This design was run with a modified .lib file in place of the original IHP SG13G2 PDK's. Gate delays, capacitances and power were changed (see the excerpt below), so these are not the results of the original IHP SG13G2. The PDK's .lef, .gds and wire RC files are unchanged.

--- config.mk ---
export PLATFORM = ihp-sg13g2
export DESIGN_NAME = rr_arbiter_8
export DESIGN_NICKNAME = d
export VERILOG_FILES = /design/src/rtl/rr_arbiter_8.sv
export SDC_FILE = /design/constraint.sdc
export NUM_CORES = 1
export LEC_CHECK = 0
export BUFFER_PORTS_ARGS = -buffer_cell sg13g2_buf_2
export CAP_MARGIN = 20
export CORE_AREA = 24 24 152 104
export CTS_CLUSTER_DIAMETER = 50
export CTS_CLUSTER_SIZE = 7
export DETAILED_ROUTE_END_ITERATION = 10
export DIE_AREA = 0 0 176 128
export LIB_FILES = /design/modified/sg13g2_stdcell_typ_1p20V_25C.lib
export SKIP_LAST_GASP = 1
export SYNTH_ARGS = -nofsm -noshare
export SYNTH_HDL_FRONTEND = slang
export SYNTH_SLANG_ARGS = --single-unit
--- constraint.sdc ---
create_clock -name clk_i -period 1.5 [get_ports clk_i]
set_clock_uncertainty 0.05 [all_clocks]
set_input_delay 0.15 -clock clk_i [delete_from_list [all_inputs] [get_ports clk_i]]
set_output_delay 0.15 -clock clk_i [all_outputs]
set_load 0.01 [all_outputs]
--- src/rtl/rr_arbiter_8.sv ---
// rr_arbiter_8: 8-way round-robin arbiter with a registered grant index, a valid flag and an optional hold-time limit.
// The grant index is held between grants, so the downstream one-hot decoder does not glitch.
module rr_arbiter_8 #(
   parameter int unsigned HOLD_LIMIT = 16
) (
   input  logic       clk_i,
   input  logic       rst_i,
   input  logic [7:0] req_i,
   input  logic       release_i,
   output logic [2:0] grant_idx_o,
   output logic       grant_valid_o,
   output logic       hold_expired_o
);
   typedef enum logic {IDLE, GRANT} state_t;
   state_t     state;
   logic [2:0] last;
   logic [7:0] hold_cnt;
   logic [2:0] win;
   logic       found;
   // Scan from last+1 upward; the 3-bit add wraps, so i=8 revisits last itself.
   always_comb begin
      win = last;
      found = 1'b0;
      for (int i = 1; i <= 8; i++) begin
         if (!found && req_i[last + 3'(i)]) begin
            win = last + 3'(i);
            found = 1'b1;
         end
      end
   end
   always_ff @(posedge clk_i or posedge rst_i) begin
      if (rst_i) begin
         state <= IDLE;
         last <= 3'd7;
         hold_cnt <= 8'd0;
         grant_idx_o <= 3'd0;
         grant_valid_o <= 1'b0;
         hold_expired_o <= 1'b0;
      end else begin
         hold_expired_o <= 1'b0;
         if (state == IDLE) begin
            if (|req_i) begin
               state <= GRANT;
               grant_valid_o <= 1'b1;
               grant_idx_o <= win;
               last <= win;
               hold_cnt <= 8'd0;
            end
         end else if (release_i || !req_i[grant_idx_o]) begin
            state <= IDLE;
            grant_valid_o <= 1'b0;
         end else if (HOLD_LIMIT != 0 && hold_cnt == 8'(HOLD_LIMIT - 1)) begin
            state <= IDLE;
            grant_valid_o <= 1'b0;
            hold_expired_o <= 1'b1;
         end else begin
            hold_cnt <= hold_cnt + 8'd1;
         end
      end
   end
endmodule

--- ihp-sg13g2_excerpts/config.mk ---
# Excerpt of ihp-sg13g2/config.mk
# The design's config.mk overrides what is set with ?=.
export DONT_USE_CELLS += \
sg13g2_lgcp_1 \
sg13g2_sighold \
sg13g2_slgcp_1 \
sg13g2_dfrbp_2
export CORE_MARGIN ?= 17.5
export PLACE_DENSITY ?= 0.65
export MIN_ROUTING_LAYER    ?= Metal2
export MAX_ROUTING_LAYER    ?= Metal5
--- ihp-sg13g2_excerpts/tech.lef ---
# Excerpt of ihp-sg13g2/lef/sg13g2_tech.lef
LAYER Metal1
  TYPE ROUTING ;
  DIRECTION HORIZONTAL ;
  PITCH 0.42 ;
  WIDTH 0.16 ;
END Metal1
LAYER Metal2
  TYPE ROUTING ;
  DIRECTION VERTICAL ;
  PITCH 0.48 ;
  WIDTH 0.20 ;
END Metal2
LAYER Metal3
  TYPE ROUTING ;
  DIRECTION HORIZONTAL ;
  PITCH 0.42 ;
  WIDTH 0.20 ;
END Metal3
LAYER Metal4
  TYPE ROUTING ;
  DIRECTION VERTICAL ;
  PITCH 0.48 ;
  WIDTH 0.20 ;
END Metal4
LAYER Metal5
  TYPE ROUTING ;
  DIRECTION HORIZONTAL ;
  PITCH 0.42 ;
  WIDTH 0.20 ;
END Metal5
# Excerpt of ihp-sg13g2/lef/sg13g2_stdcell.lef
SITE CoreSite
  CLASS CORE ;
  SIZE 0.48 BY 3.78 ;
END CoreSite
--- ihp-sg13g2_excerpts/setRC.tcl ---
# Excerpt of ihp-sg13g2/setRC.tcl
# kohm/um and pF/um, for estimates until the routed wires are extracted.
set_layer_rc -layer Metal2 -resistance 2.53519E-03 -capacitance 1.69121E-04
set_layer_rc -layer Metal3 -resistance 1.54329E-03 -capacitance 1.82832E-04
set_layer_rc -layer Metal4 -resistance 6.31424E-04 -capacitance 1.66454E-04
set_layer_rc -layer Metal5 -resistance 6.84051E-04 -capacitance 8.57431E-05
set_wire_rc -signal -resistance 2.07259E-03 -capacitance 1.73072E-04
set_wire_rc -clock -resistance 2.48603E-03 -capacitance 1.44812E-04
--- ihp-sg13g2_excerpts/modified/cells.lib ---
/* modified .lib (not the original values) */
/* Excerpt of the modified library that the flow read. Cells: for some kinds of gate, the type with
   the most total area after synthesis (run 1). Some cells of the worst setup path after layout (run
   1) are included. Some of that path's arcs have their delay table, with only the index points near
   the path's slews and loads. Where several tables fit an arc's edges, the slowest sets its delay;
   tables that set no delay on this path are left out. The other tables are samples, cut to their
   first index points. Everything else is left out. */
/* /design/modified/sg13g2_stdcell_typ_1p20V_25C.lib (modified) */
library (sg13g2_stdcell_typ_1p20V_25C) {
  delay_model : table_lookup;
  capacitive_load_unit (1,pf);
  leakage_power_unit : "1pW";
  time_unit : "1ns";
  voltage_unit : "1V";
  input_threshold_pct_fall : 50;
  input_threshold_pct_rise : 50;
  nom_voltage : 1.2;
  output_threshold_pct_fall : 50;
  output_threshold_pct_rise : 50;
  slew_lower_threshold_pct_fall : 20;
  slew_lower_threshold_pct_rise : 20;
  slew_upper_threshold_pct_fall : 80;
  slew_upper_threshold_pct_rise : 80;
  power_lut_template (POWER_7x7ds1) {
    variable_1 : input_transition_time;
    variable_2 : total_output_net_capacitance;
  }
  lu_table_template (TIMING_DELAY_7x7ds1) {
    variable_1 : input_net_transition;
    variable_2 : total_output_net_capacitance;
  }
  power_lut_template (passive_POWER_7x1ds1) {
    variable_1 : input_transition_time;
  }
  cell (sg13g2_a21o_1) {
    area : 12.7008;
    pin (X) {
      direction : "output";
      function : "((A1*A2)+B1)";
      timing () {
        related_pin : "B1";
        timing_sense : positive_unate;
        timing_type : combinational;
        when : "(A1 * !A2)";
        cell_fall (TIMING_DELAY_7x7ds1) {
          index_1 ("0.0186, 0.0966");
          index_2 ("0.001, 0.0234");
          values ( \
            "0.0685066, 0.117612", \
            "0.093138, 0.142527" \
          );
        }
      }
    }
    pin (A1) {
      direction : "input";
      capacitance : 0.00279911;
    }
    pin (A2) {
      direction : "input";
      capacitance : 0.00289156;
    }
    pin (B1) {
      direction : "input";
      capacitance : 0.00271058;
    }
  }
  cell (sg13g2_a21oi_1) {
    area : 9.072;
    cell_leakage_power : 148.82;
    pin (Y) {
      direction : "output";
      function : "!((A1*A2)+B1)";
    }
    pin (A1) {
      direction : "input";
      capacitance : 0.00310434;
    }
    pin (A2) {
      direction : "input";
      capacitance : 0.00314097;
    }
    pin (B1) {
      direction : "input";
      capacitance : 0.00296464;
    }
  }
  cell (sg13g2_and2_1) {
    area : 9.072;
    cell_leakage_power : 250.45;
    pin (X) {
      direction : "output";
      function : "(A*B)";
      timing () {
        related_pin : "A";
        timing_sense : positive_unate;
        timing_type : combinational;
        cell_rise (TIMING_DELAY_7x7ds1) {
          index_1 ("0.0186, 0.0966, 0.174");
          index_2 ("0.001, 0.0234");
          values ( \
            "0.053038, 0.108066", \
            "0.0787898, 0.134596", \
            "0.0956888, 0.152156" \
          );
        }
      }
    }
    pin (A) {
      direction : "input";
      capacitance : 0.00302565;
    }
    pin (B) {
      direction : "input";
      capacitance : 0.00301798;
    }
  }
  cell (sg13g2_buf_1) {
    area : 7.2576;
    pin (X) {
      direction : "output";
      function : "A";
      timing () {
        related_pin : "A";
        timing_sense : positive_unate;
        timing_type : combinational;
        cell_rise (TIMING_DELAY_7x7ds1) {
          index_1 ("0.0186, 0.0966, 0.174");
          index_2 ("0.001, 0.0234, 0.039, 0.0648, 0.108");
          values ( \
            "0.0323056, 0.0749548, 0.103279, 0.150032, 0.22813", \
            "0.0539333, 0.0969982, 0.125369, 0.172048, 0.250266", \
            "0.0674622, 0.111006, 0.139323, 0.186081, 0.264194" \
          );
        }
      }
    }
    pin (A) {
      direction : "input";
      capacitance : 0.00194652;
    }
  }
  cell (sg13g2_buf_16) {
    area : 45.36;
    cell_leakage_power : 2410.58;
    pin (X) {
      direction : "output";
      function : "A";
    }
    pin (A) {
      direction : "input";
      capacitance : 0.0146629;
    }
  }
  cell (sg13g2_dfrbpq_1) {
    area : 48.9888;
    cell_leakage_power : 918.929;
    pin (Q) {
      direction : "output";
      function : "IQ";
      timing () {
        related_pin : "CLK";
        timing_sense : non_unate;
        timing_type : rising_edge;
        cell_rise (TIMING_DELAY_7x7ds1) {
          index_1 ("0.0186, 0.0966");
          index_2 ("0.001, 0.0234");
          values ( \
            "0.106292, 0.150658", \
            "0.13184, 0.176597" \
          );
        }
      }
    }
    pin (CLK) {
      direction : "input";
      capacitance : 0.00238192;
      internal_power () {
        rise_power (passive_POWER_7x1ds1) {
          index_1 ("0.0186, 0.0966, 0.174");
          values ( \
            "0.0100526, 0.00970106, 0.00972508" \
          );
        }
      }
    }
    pin (D) {
      direction : "input";
      capacitance : 0.00122087;
    }
    pin (RESET_B) {
      direction : "input";
      capacitance : 0.00437453;
    }
    ff (IQ,IQN) {
      clear : "RESET_B'";
      clocked_on : "CLK";
      next_state : "D";
    }
  }
  cell (sg13g2_inv_1) {
    area : 5.4432;
    cell_leakage_power : 117.186;
    pin (Y) {
      direction : "output";
      function : "!(A)";
      timing () {
        related_pin : "A";
        timing_sense : negative_unate;
        timing_type : combinational;
        cell_rise (TIMING_DELAY_7x7ds1) {
          index_1 ("0.0186, 0.0966");
          index_2 ("0.001, 0.0234");
          values ( \
            "0.0154235, 0.0636727", \
            "0.0298751, 0.0955342" \
          );
        }
      }
    }
    pin (A) {
      direction : "input";
      capacitance : 0.00286745;
    }
  }
  cell (sg13g2_mux2_1) {
    area : 18.144;
    pin (X) {
      direction : "output";
      function : "(!S*A0)+(S*A1)";
      timing () {
        related_pin : "S";
        timing_sense : negative_unate;
        timing_type : combinational;
        when : "(A0 * !A1)";
        cell_fall (TIMING_DELAY_7x7ds1) {
          index_1 ("0.0186, 0.0966, 0.174");
          index_2 ("0.001, 0.0234");
          values ( \
            "0.079006, 0.11667", \
            "0.0980354, 0.135658", \
            "0.110162, 0.147717" \
          );
        }
      }
    }
    pin (A0) {
      direction : "input";
      capacitance : 0.0035313;
    }
    pin (A1) {
      direction : "input";
      capacitance : 0.00366345;
    }
    pin (S) {
      direction : "input";
      capacitance : 0.00641389;
    }
  }
  cell (sg13g2_mux4_1) {
    area : 38.1024;
    cell_leakage_power : 544.021;
    pin (X) {
      direction : "output";
      function : "(A0*(!S0*!S1))+(A1*(S0*!S1))+(A2*(!S0*S1))+(A3*(S0*S1))";
      internal_power () {
        related_pin : "S1";
        rise_power (POWER_7x7ds1) {
          index_1 ("0.0186, 0.0966");
          index_2 ("0.001, 0.0234, 0.039");
          values ( \
            "0.00713901, 0.00742624, 0.00747012", \
            "0.00742068, 0.00776858, 0.00779143" \
          );
        }
      }
    }
    pin (A0) {
      direction : "input";
      capacitance : 0.00353365;
    }
    pin (A1) {
      direction : "input";
      capacitance : 0.00350487;
    }
    pin (A2) {
      direction : "input";
      capacitance : 0.00353193;
    }
    pin (A3) {
      direction : "input";
      capacitance : 0.00361037;
    }
    pin (S0) {
      direction : "input";
      capacitance : 0.010476;
    }
    pin (S1) {
      direction : "input";
      capacitance : 0.00637292;
    }
  }
  cell (sg13g2_nand2_1) {
    area : 7.2576;
    cell_leakage_power : 90.9951;
    pin (Y) {
      direction : "output";
      function : "!(A*B)";
      timing () {
        related_pin : "A";
        timing_sense : negative_unate;
        timing_type : combinational;
        cell_rise (TIMING_DELAY_7x7ds1) {
          index_1 ("0.0186, 0.0966");
          index_2 ("0.001, 0.0234, 0.039");
          values ( \
            "0.0181744, 0.0694882, 0.104077", \
            "0.0349645, 0.10361, 0.139433" \
          );
        }
      }
      internal_power () {
        related_pin : "B";
        rise_power (POWER_7x7ds1) {
          index_1 ("0.0186, 0.0966, 0.174");
          index_2 ("0.001, 0.0234");
          values ( \
            "0.00191815, 0.00206323", \
            "0.00176814, 0.00192937", \
            "0.00188254, 0.00186873" \
          );
        }
      }
    }
    pin (A) {
      direction : "input";
      capacitance : 0.00349198;
    }
    pin (B) {
      direction : "input";
      capacitance : 0.00360353;
    }
  }
  cell (sg13g2_nor2_1) {
    area : 7.2576;
    cell_leakage_power : 141.799;
    pin (Y) {
      direction : "output";
      function : "!(A+B)";
      timing () {
        related_pin : "A";
        timing_sense : negative_unate;
        timing_type : combinational;
        cell_rise (TIMING_DELAY_7x7ds1) {
          index_1 ("0.0186, 0.0966");
          index_2 ("0.001, 0.0234");
          values ( \
            "0.0390115, 0.160813", \
            "0.0610179, 0.189757" \
          );
        }
      }
    }
    pin (A) {
      direction : "input";
      capacitance : 0.00346638;
    }
    pin (B) {
      direction : "input";
      capacitance : 0.00332773;
    }
  }
  cell (sg13g2_o21ai_1) {
    area : 9.072;
    cell_leakage_power : 183.628;
    pin (Y) {
      direction : "output";
      function : "!((A1+A2)*B1)";
      timing () {
        related_pin : "A2";
        timing_sense : negative_unate;
        timing_type : combinational;
        cell_rise (TIMING_DELAY_7x7ds1) {
          index_1 ("0.0186, 0.0966");
          index_2 ("0.001, 0.0234");
          values ( \
            "0.0479567, 0.177418", \
            "0.0720759, 0.206633" \
          );
        }
      }
    }
    pin (A1) {
      direction : "input";
      capacitance : 0.0034727;
    }
    pin (A2) {
      direction : "input";
      capacitance : 0.00344082;
    }
    pin (B1) {
      direction : "input";
      capacitance : 0.00330592;
    }
  }
  cell (sg13g2_or4_1) {
    area : 14.5152;
    cell_leakage_power : 253.182;
    pin (X) {
      direction : "output";
      function : "(A+B+C+D)";
      timing () {
        related_pin : "A";
        timing_sense : positive_unate;
        timing_type : combinational;
        cell_rise (TIMING_DELAY_7x7ds1) {
          index_1 ("0.0186, 0.0966");
          index_2 ("0.001, 0.0234, 0.039");
          values ( \
            "0.041881, 0.0850584, 0.112453", \
            "0.0685906, 0.111673, 0.139077" \
          );
        }
      }
    }
    pin (A) {
      direction : "input";
      capacitance : 0.00235494;
    }
    pin (B) {
      direction : "input";
      capacitance : 0.00227241;
    }
    pin (C) {
      direction : "input";
      capacitance : 0.00224259;
    }
    pin (D) {
      direction : "input";
      capacitance : 0.00216788;
    }
  }
  cell (sg13g2_xnor2_1) {
    area : 14.5152;
    pin (Y) {
      direction : "output";
      function : "!(A^B)";
      timing () {
        related_pin : "A";
        timing_sense : positive_unate;
        timing_type : combinational;
        when : "B";
        cell_rise (TIMING_DELAY_7x7ds1) {
          index_1 ("0.0966, 0.174, 0.3294");
          index_2 ("0.001, 0.0234, 0.039");
          values ( \
            "0.0716979, 0.119282, 0.149278", \
            "0.0863224, 0.134674, 0.164785", \
            "0.10746, 0.157339, 0.187465" \
          );
        }
      }
    }
    pin (A) {
      direction : "input";
      capacitance : 0.00579044;
    }
    pin (B) {
      direction : "input";
      capacitance : 0.00524096;
    }
  }
  cell (sg13g2_xor2_1) {
    area : 14.5152;
    cell_leakage_power : 238.414;
    pin (X) {
      direction : "output";
      function : "(A^B)";
    }
    pin (A) {
      direction : "input";
      capacitance : 0.00591763;
    }
    pin (B) {
      direction : "input";
      capacitance : 0.00528968;
    }
  }
}
(results with the modified .lib)
; Use of the excerpt's cells after synthesis (run 1)
[synth_cells_by_type]
columns = cell_type, n, area_um2
row1 = dfrbpq_1, 17, 832.8
row2 = mux4_1, 9, 342.9
row3 = mux2_1, 14, 254.0
row4 = nand2_1, 19, 137.9
row5 = nor2_1, 16, 116.1
row6 = xor2_1, 7, 101.6
row7 = a21oi_1, 10, 90.7
row8 = buf_16, 2, 90.7
row9 = xnor2_1, 6, 87.1
row10 = o21ai_1, 9, 81.6
row11 = a21o_1, 5, 63.5
row12 = and2_1, 7, 63.5
row13 = buf_1, 6, 43.5
row14 = or4_1, 3, 43.5
row15 = inv_1, 6, 32.7
row16 = types not in the excerpt (16), 62, 680.3
row17 = all cells, 198, 3062.6

; Worst setup path after layout (run 1), arc by arc
; Loads are pin plus wire capacitance. Wire resistance can move a delay away from a plain table lookup.
[layout_launch]
path_type = register to register
launch_clock_arrival_ns = 0.1106
[layout_arcs]
columns = cell_type, pins, edges, wire_delay_in_ns, in_slew_ns, load_cap_pF, arc_delay_ns, t_out_ns
row1 = dfrbpq_1, CLK -> Q, rise -> rise, 0.0000, 0.0240, 0.0206, 0.1467, 0.2572
row2 = buf_1, A -> X, rise -> rise, 0.0004, 0.0618, 0.0391, 0.1153, 0.3730
row3 = buf_1, A -> X, rise -> rise, 0.0006, 0.1069, 0.0314, 0.1133, 0.4868
row4 = buf_1, A -> X, rise -> rise, 0.0001, 0.0870, 0.0566, 0.1536, 0.6406
row5 = xnor2_1, A -> Y, rise -> rise, 0.0008, 0.1526, 0.0070, 0.0952, 0.7366
row6 = mux2_1, S -> X, rise -> fall, 0.0000, 0.0666, 0.0048, 0.0971, 0.8338
row7 = o21ai_1, A2 -> Y, fall -> rise, 0.0000, 0.0231, 0.0042, 0.0681, 0.9019
row8 = a221oi_1, B2 -> Y, rise -> fall, 0.0000, 0.0692, 0.0048, 0.0657, 0.9676
row9 = o21ai_1, A2 -> Y, fall -> rise, 0.0000, 0.0751, 0.0157, 0.1525, 1.1202
row10 = a221oi_1, A1 -> Y, rise -> fall, 0.0003, 0.1523, 0.0084, 0.1087, 1.2292
row11 = a21o_1, B1 -> X, fall -> fall, 0.0001, 0.0858, 0.0021, 0.0921, 1.3214
[layout_path_end]
t_arrival_ns = 1.3214
t_required_ns = 1.4824
path_slack_ns = 0.1610

(results with the modified .lib)
==> run_results.csv, run 1 <==
group,metric,value,unit
placed_design,hpwl,5.29,mm
floorplanning,core.rowCount,20,
clocking,clkLatencyLatePin,0.11,ns
synthesis,mappedNetlistNets,209,
timing,finalHoldViolations,0,
routing,via_count,1515,
timing,drv_slew,0,
placed_design,globalplace.congestion,0.510,
power,ir_drop,5910,µV
synthesis,yosys.area.top_type_share,27.2,%
clocking,cts_hold_buf,0,
floorplanning,die_h,128,µm
synthesis,ys_ff_latch,17,
synthesis,avgSynthCellArea,15.5,µm²
timing,maxSlewHeadroom,91.1,%
finish,instances_no_fill,227,
finish,final_nets,237,
clocking,cts_resized,0,
routing,drtPass1Iterations,4,
setup_path,path_max_fanout,8,
setup_path,cp-end-kind,"flip-flop",
timing,rsz0062_at_grt,"false",
placed_design,io_buffers,15,
job,max_cap_violations,0,
floorplanning,die_w,176,µm
worst_hold_path,hold_path_class,"reg2reg",
clocking,cts.path.max_buffers,2,
timing,drv_fanout,0,
setup_path,cp.depth,10,
routing,vias_per_cell,6.67,
clocking,cts.sinks,17,
power,p_leak,768,nW
global_route,antenna_found_initial,0,
status,run_status,"finished, final reports clean",
setup_path,cp-start-kind,"flip-flop",
finish,drive_above_1_share,11.0,%
routing,drc,0,
power,p_per_area,870,mW/mm²
clocking,cts_root_buf,"buf_4",
floorplanning,core_area,0.00965,mm²
setup_path,critPathKind,"reg2reg",
setup_path,cp.arrival,1.32,ns
setup_path,crit_buf_inv,3,
synthesis,synth-seq-area-share,27.2,%
synthesis,synth.top_cells.by_area,"dfrbpq_1 27%, mux4_1 11%, mux2_1 8.3%, nand2_1 4.5%, nor2_1 3.8%",
timing,finalSetupViolations,0,
synthesis,synthesis.instances,198,
global_route,track_usage,3.91,%
setup_path,crit_family,"compound AO/OA/AOI/OAI gates",
setup_path,critPathRequiredTime,1.48,ns
finish,antenna_cells,0,
floorplanning,dieArea,0.0225,mm²
timing,final.period_utilization,89.3,%
global_route,grt_overflow,0,
finish,area_growth,5.81,%
setup_path,cp_slowest_cell,"dfrbpq_1",
synthesis,synth_top_area_cell,"dfrbpq_1",
timing,timing.fmax,747,MHz
setup_path,r2r_cells,10,
global_route,grt_pass1_wl,10.3,mm
placed_design,post-place-cells,219,
timing,period_needed,1.34,ns
clocking,cts.clk_slew.worst_paths,0.02,ns
setup_path,path_cells,"buf_1, buf_1, buf_1, xnor2_1, mux2_1, o21ai_1, a221oi_1, o21ai_1, a221oi_1, a21o_1",
routing,first_iter_violations,44,
clocking,cts_tree,"done",
clocking,numCtsBuffers,5,
routing,totalWireLength,6.50,mm
global_route,grt_max_degree,9,
finish,utilization,33.6,%
synthesis,synth_cell_types,31,
timing,tns,0,ns
floorplanning,start_util,31.7,%
floorplanning,tap_cells,0,
synthesis,syn_area,0.00306,mm²
timing,tightest_slew,0.222,ns
synthesis,yosys_warnings,1,
clocking,h-tree-depth,2,
routing,route.antenna.remaining_nets,0,
global_route,grt_pass1_vias,1648,
routing,wl_per_cell,28.7,µm
clocking,postCtsSetupBuffers,0,
setup_path,cp_common_cell,"buf_1",
floorplanning,ioPinCount,16,
setup_path,cp_slowest_stage_delay,0.15,ns
worst_hold_path,min_path_cells,2,
power,p_total,2.82,mW
-- power breakdown --
part | switching, mW | internal, mW
clock | 0.103 | 0.122
sequential | 0.120 | 0.731
combinational | 0.968 | 0.775
-- registers in the layout (all words and copies together), names as in the netlist --
signal,count
hold_cnt,8
grant_idx_o,3
last,3
grant_valid_o,1
hold_expired_o,1
state,1
-- final timing paths --
check	start	endpoint	slack (ns)
worst max-delay path	last[0]	grant_idx_o[2]	0.16
worst min-delay path	grant_valid_o	grant_valid_o	0.14
worst max register to register	last[0]	grant_idx_o[2]	0.16
worst min register to register	grant_valid_o	grant_valid_o	0.14
max in group asynchronous	rst_i	hold_cnt[6]	0.92
min in group asynchronous	rst_i	state	0.18
-- per-stage QoR --
step                      cell area [µm²]  setup WS [ns]  hold WS [ns]
after floorplan                      3060          0.467         0.135
after global placement               3140          0.192         0.134
after detailed placement             3140          0.191         0.140
after CTS                            3240          0.181         0.145
after global routing                 3240         0.0780         0.154
final                                3240          0.161         0.144
-- cell usage after synthesis (all sizes together) --
master	count
nand2	19
buf	17
dfrbpq	17
nor2	16
mux2	14
a21oi	10
mux4	9
nand3	9
nor2b	9
o21ai	9
and2	7
xor2	7
a221oi	6
inv	6
nor4	6
xnor2	6
a21o	5
nand2b	4
nand4	4
and3	3
and4	3
or4	3
a22oi	2
nand3b	2
or2	2
or3	2
nor3	1
-- cells in the final DEF, fill, tap and decap left out, types with 4 or more instances in the layout --
cell type  count
dfrbpq_1      17
mux4_1         9
a21oi_1       10
o21ai_1        9
mux2_1        14
nor4_1         5
a221oi_1       6
xor2_1         7
nor2b_1        9
nand2b_1       4
nand2_1       19
nand4_1        4
and2_1         7
a21o_1         5
buf_1         22
inv_1          6
nand3_1        9
buf_2         19
buf_4          5
xnor2_1        6
nor2_1        16
-- worst register-to-register path: stages, from the launching register on --
cell and delay [ns]:
dfrbpq_1 0.15, buf_1 0.12, buf_1 0.11, buf_1 0.15
xnor2_1 0.10, mux2_1 0.10, o21ai_1 0.07, a221oi_1 0.07
o21ai_1 0.15, a221oi_1 0.11, a21o_1 0.09
-- per-layer routing --
layer	GRT usage, %	wire length (µm)	up-vias
Metal1	-	-	793
Metal2	7.15	2730	703
Metal3	8.28	3690	19
Metal4	0	82	0
Metal5	0	0	-
-- cells by family after synthesis --
| logic type | share of synthesized area (%) |
|---|---|
| buf+inv | 8.47 |
| flops | 27.2 |
| xor+xnor | 6.16 |
| compound gates | 11.3 |
| simple gates | 27.4 |
| mux | 19.5 |
-- area by class of cell --
type                    count  area, µm²
clock buffers               8       99.8
multi-input cells         158       1970
fillers                   636       6410
flip-flops and latches     17        833
repair buffers             38        305
inverters                   6       32.7
(Power assumes the default switching activity.)
==> run 2, diff against run 1 <==
- BUFFER_PORTS_ARGS: -buffer_cell sg13g2_buf_2 -> not set
- CORE_AREA: 24 24 152 104 -> 20 20 93 96
- DIE_AREA: 0 0 176 128 -> 0 0 113 116
- DONT_BUFFER_PORTS: not set -> 1
- PLACE_DENSITY: not set -> 0.75
(results with the modified .lib)
==> run_results.csv, run 2 (same netlist as run 1, synthesis figures left out) <==
group,metric,value,unit
clocking,cts_hold_buf,0,
setup_path,cp_slowest_cell,"dfrbpq_1",
routing,routed-wl-metal3,2.61,mm
placed_design,io_buffers,0,
timing,drv_slew,0,
clocking,cts_resized,0,
floorplanning,tap_cells,0,
floorplanning,start_util,58.8,%
routing,drc,0,
floorplanning,dieArea,0.0131,mm²
timing,finalHoldViolations,0,
timing,final.period_utilization,85.4,%
clocking,numCtsBuffers,5,
routing,vias_per_cell,7.29,
setup_path,crit_buf_inv,1,
routing,totalWireLength,5.49,mm
floorplanning,die_h,116,µm
finish,final_cell_mix,"19 x nand2_1, 17 x dfrbpq_1, 17 x buf_1, 16 x nor2_1, 14 x mux2_1",
placed_design,hpwl,4.32,mm
finish,utilization,58.9,%
finish,regMostFlops,"hold_cnt",
finish,final_nets,217,
setup_path,r2r-end,"grant_idx_o[2]",
timing,tightest_slew,0.236,ns
clocking,cts.clk_slew.worst_paths,0.02,ns
setup_path,path_max_fanout,8,
setup_path,crit_family,"simple AND/OR/NAND/NOR gates",
timing,period_needed,1.28,ns
global_route,track_usage,6.08,%
setup_path,r2r_slack,0.22,ns
power,p_leak,262,nW
timing,rsz0062_at_grt,"false",
clocking,cts.sinks,17,
routing,first_iter_violations,54,
setup_path,path_cells,"buf_1, mux2_1, mux4_1, nor4_2, and3_1, nand2_1, a221oi_1, a21o_1",
setup_path,cp_slowest_stage_delay,0.21,ns
routing,via_count,1508,
clocking,postCtsSetupBuffers,0,
routing,drtPass1Iterations,4,
global_route,grt_pass1_vias,1519,
routing,wl_metal2,2.76,mm
setup_path,cp.arrival,1.26,ns
power,p_per_area,874,mW/mm²
timing,drv_fanout,0,
clocking,h-tree-depth,2,
global_route,grt_max_degree,12,
floorplanning,core_area,0.00521,mm²
floorplanning,die_w,113,µm
clocking,clkLatencyLatePin,0.11,ns
placed_design,globalplace.congestion,0.509,
routing,route.antenna.remaining_nets,0,
finish,area_growth,0.178,%
clocking,cts_root_buf,"buf_4",
power,ir_drop,7960,µV
timing,maxSlewHeadroom,90.6,%
routing,wl_per_cell,26.5,µm
clocking,cts_tree,"done",
routing,metal4_length,107,µm
global_route,grt_pass1_wl,9.16,mm
setup_path,r2r_cells,8,
finish,reg.largest.list,"hold_cnt x8, grant_idx_o x3, last x3",
setup_path,critPathKind,"reg2reg",
floorplanning,ioPinCount,16,
finish,final_common_cell,"nand2_1",
setup_path,cp-start-kind,"flip-flop",
job,max_cap_violations,0,
global_route,antenna_found_initial,0,
setup_path,r2r_start,"last[1]",
timing,timing.fmax,781,MHz
floorplanning,core.rowCount,19,
status,run_status,"finished, final reports clean",
finish,largest_reg_flops,8,
setup_path,cp-end-kind,"flip-flop",
timing,finalSetupViolations,0,
finish,antenna_cells,0,
global_route,grt_overflow,0,
finish,drive_above_1_share,4.83,%
clocking,cts.path.max_buffers,2,
timing,tns,0,ns
worst_hold_path,hold_path_class,"in2async",
setup_path,critPathRequiredTime,1.48,ns
==> run 2: cell type report <==
cell class              count  area [µm²]
fillers                   294        2140
multi-input cells         158        1970
flip-flops and latches     17         833
repair buffers             18         132
clock buffers               8        99.8
inverters                   6        32.7
==> run 2: metrics by stage <==
step	area (µm²)	std cells	total power [mW]	hold WS [ns]	setup WS [ns]
2_1_floorplan	3060	198	2.25	0.135	0.467
3_3_place_gp	2970	199	2.41	0.148	0.276
3_5_place_dp	2970	199	2.45	0.150	0.236
4_1_cts	3070	207	2.68	0.130	0.234
5_1_grt	3070	207	2.87	0.140	0.149
6_report	3070	207	2.68	0.133	0.219
==> run 2: worst max-delay path by stage <==
stage               slack, ns      from  depth (start not counted)              to
floorplan                0.47  req_i[3]                          8  grant_idx_o[2]
global placement         0.28   last[1]                          9  grant_idx_o[2]
detailed placement       0.24   last[1]                          8  grant_idx_o[2]
CTS                      0.23   last[1]                          8  grant_idx_o[2]
global route             0.15   last[1]                          8  grant_idx_o[1]
finish                   0.22   last[1]                          8  grant_idx_o[2]
==> run 2: per-layer routing <==
layer / vias up / share of wire [%] / global-route usage (%)
Metal1: 749 / - / -
Metal2: 725 / 50 / 14.4
Metal3: 31 / 48 / 10.3
Metal4: 3 / 1.9 / 0
Metal5: - / 0.31 / 0
==> run 2: report_power, final <==
part,switching [mW],internal [mW]
registers,0.132,0.731
clock network,0.0952,0.122
logic,0.854,0.747
total,1.08,1.60
==> run 3, diff against run 2 <==
--- a/config.mk
+++ b/config.mk
@@ -10,3 +10,2 @@
 export CTS_CLUSTER_DIAMETER = 50
-export CTS_CLUSTER_SIZE = 7
 export DETAILED_ROUTE_END_ITERATION = 10
==> constraint.sdc (replaced) <==
create_clock -name clk_i -period 1.24 [get_ports clk_i]
set_clock_uncertainty 0.05 [all_clocks]
set_input_delay 0.124 -clock clk_i [delete_from_list [all_inputs] [get_ports clk_i]]
set_output_delay 0.124 -clock clk_i [all_outputs]
set_load 0.1 [all_outputs]
(results with the modified .lib)
==> run_results.csv, run 3 (same netlist as run 1, synthesis figures left out) <==
group,metric,value,unit
routing,route.antenna.remaining_nets,0,
clocking,cts.sinks,17,
setup_path,cp.arrival,1.15,ns
power,netSwitchingFraction,43.7,%
timing,whs,0.124,ns
power,combPwrFrac,62.2,%
clocking,numCtsBuffers,5,
finish,regMostFlops,"hold_cnt",
floorplanning,dieArea,0.0131,mm²
floorplanning,core.rowCount,19,
setup_path,cp-end-kind,"flip-flop",
placed_design,hpwl,4.54,mm
power,seq_power_share,30.3,%
routing,vias_per_cell,7.14,
timing,final.period_utilization,94.5,%
floorplanning,tap_cells,0,
job,max_cap_violations,0,
finish,area_growth,2.43,%
clocking,h-tree-depth,2,
clocking,cts_hold_buf,0,
finish,drive_above_1_share,7.44,%
placed_design,io_buffers,0,
worst_hold_path,hold_path_class,"in2async",
clocking,cts_tree,"done",
finish,reg.largest.list,"hold_cnt x8, grant_idx_o x3, last x3",
routing,totalWireLength,5.69,mm
global_route,grt_max_degree,12,
timing,drv_slew,0,
placed_design,pre_cts_ws,0.0426,ns
floorplanning,core_area,0.00521,mm²
placed_design,post-place-cells,204,
finish,final_nets,225,
clocking,cts.path.max_buffers,2,
timing,drv_fanout,0,
finish,instances_no_fill,215,
timing,tightest_slew,0.300,ns
power,p_sw,1.54,mW
timing,finalHoldViolations,0,
power,ir_drop,7650,µV
routing,via_count,1535,
floorplanning,start_util,58.8,%
setup_path,cp-start-kind,"flip-flop",
setup_path,critPathKind,"reg2reg",
clocking,cts.clk_slew.worst_paths,0.02,ns
clocking,clkLatencyLatePin,0.11,ns
power,intPower,1.99,mW
finish,fill_cells,284,
setup_path,critPathRequiredTime,1.22,ns
finish,stdcell_area,0.00314,mm²
power,p_clk_share,7.5,%
power,p_leak,258,nW
power,p_per_area,1130,mW/mm²
routing,drc,0,
global_route,antenna_found_initial,0,
finish,antenna_cells,0,
floorplanning,die_w,113,µm
timing,tns,0,ns
placed_design,dpl_cell_area,0.00301,mm²
global_route,grt_pass1_wl,9.27,mm
global_route,track_usage,6.24,%
timing,maxSlewHeadroom,88.0,%
finish,utilization,60.3,%
global_route,grt_overflow,0,
clocking,cts_root_buf,"buf_4",
finish,largest_reg_flops,8,
power,p_total,3.53,mW
finish,final_cell_mix,"19 x nand2_1, 19 x buf_1, 17 x dfrbpq_1, 16 x nor2_1, 14 x mux2_1",
routing,first_iter_violations,83,
setup_path,path_max_fanout,6,
timing,setup_slack,0.0677,ns
routing,drtPass1Iterations,4,
global_route,grt_pass1_vias,1551,
routing,wl_per_cell,26.5,µm
timing,timing.fmax,853,MHz
placed_design,globalplace.congestion,0.509,
timing,period_needed,1.17,ns
floorplanning,ioPinCount,16,
status,run_status,"finished, final reports clean",
floorplanning,die_h,116,µm
timing,finalSetupViolations,0,
## run 3: repair_timing
item / in CTS / in global routing
endpoints found under the hold margin: 0 / 0
endpoints found under the setup margin: 0 / 2
setup buffers: 0 / 3
gates resized for setup: 0 / 1
## run 3: cell type report
| type | count | area, µm² | area share, % |
|---|---|---|---|
| Sequential cell | 17 | 833 | 26.5 |
| Timing Repair Buffer | 26 | 201 | 6.42 |
| Clock buffer | 8 | 99.8 | 3.18 |
| Inverter | 6 | 32.7 | 1.04 |
| Multi-Input combinational cell | 158 | 1970 | 62.8 |
## run 3: layer usage
metal / wire length (µm) / vias to the layer above / part of all wire [%] / track usage, %
Metal4: 155 / 0 / 2.7 / 0.143
Metal5: 0 / - / 0 / 0
Metal3: 2700 / 39 / 47 / 10.3
Metal1: - / 770 / - / -
Metal2: 2840 / 726 / 50 / 14.9
## run 3: worst paths after layout
path	cells after the start	end	slack, ns	from
setup / recovery	9	last[2]	0.07	last[1]
hold / removal	1	grant_idx_o[2]	0.12	rst_i
setup reg to reg	9	last[2]	0.07	last[1]
hold reg to reg	1	grant_valid_o	0.16	state
max in group asynchronous	3	last[1]	0.75	rst_i
min in group clk_i	4	grant_valid_o	0.15	req_i[0]
## run 3: worst max-delay path: stages, from the launching register on
cell and delay [ns]:
dfrbpq_1 0.16, buf_2 0.09, mux2_1 0.11, mux4_1 0.13, nor4_2 0.16, and3_1 0.14, nand2_1 0.04, a221oi_1 0.13
buf_1 0.07, a21oi_1 0.02
## run 3: power groups by stage
stage	Combinational [mW]	Sequential (mW)	Clock (mW)
global route	2.37	1.09	0.296
CTS	2.15	1.07	0.269
floorplan	1.75	1.18	0
global placement	2.09	1.07	0
detailed placement	2.14	1.07	0
finish	2.20	1.07	0.264
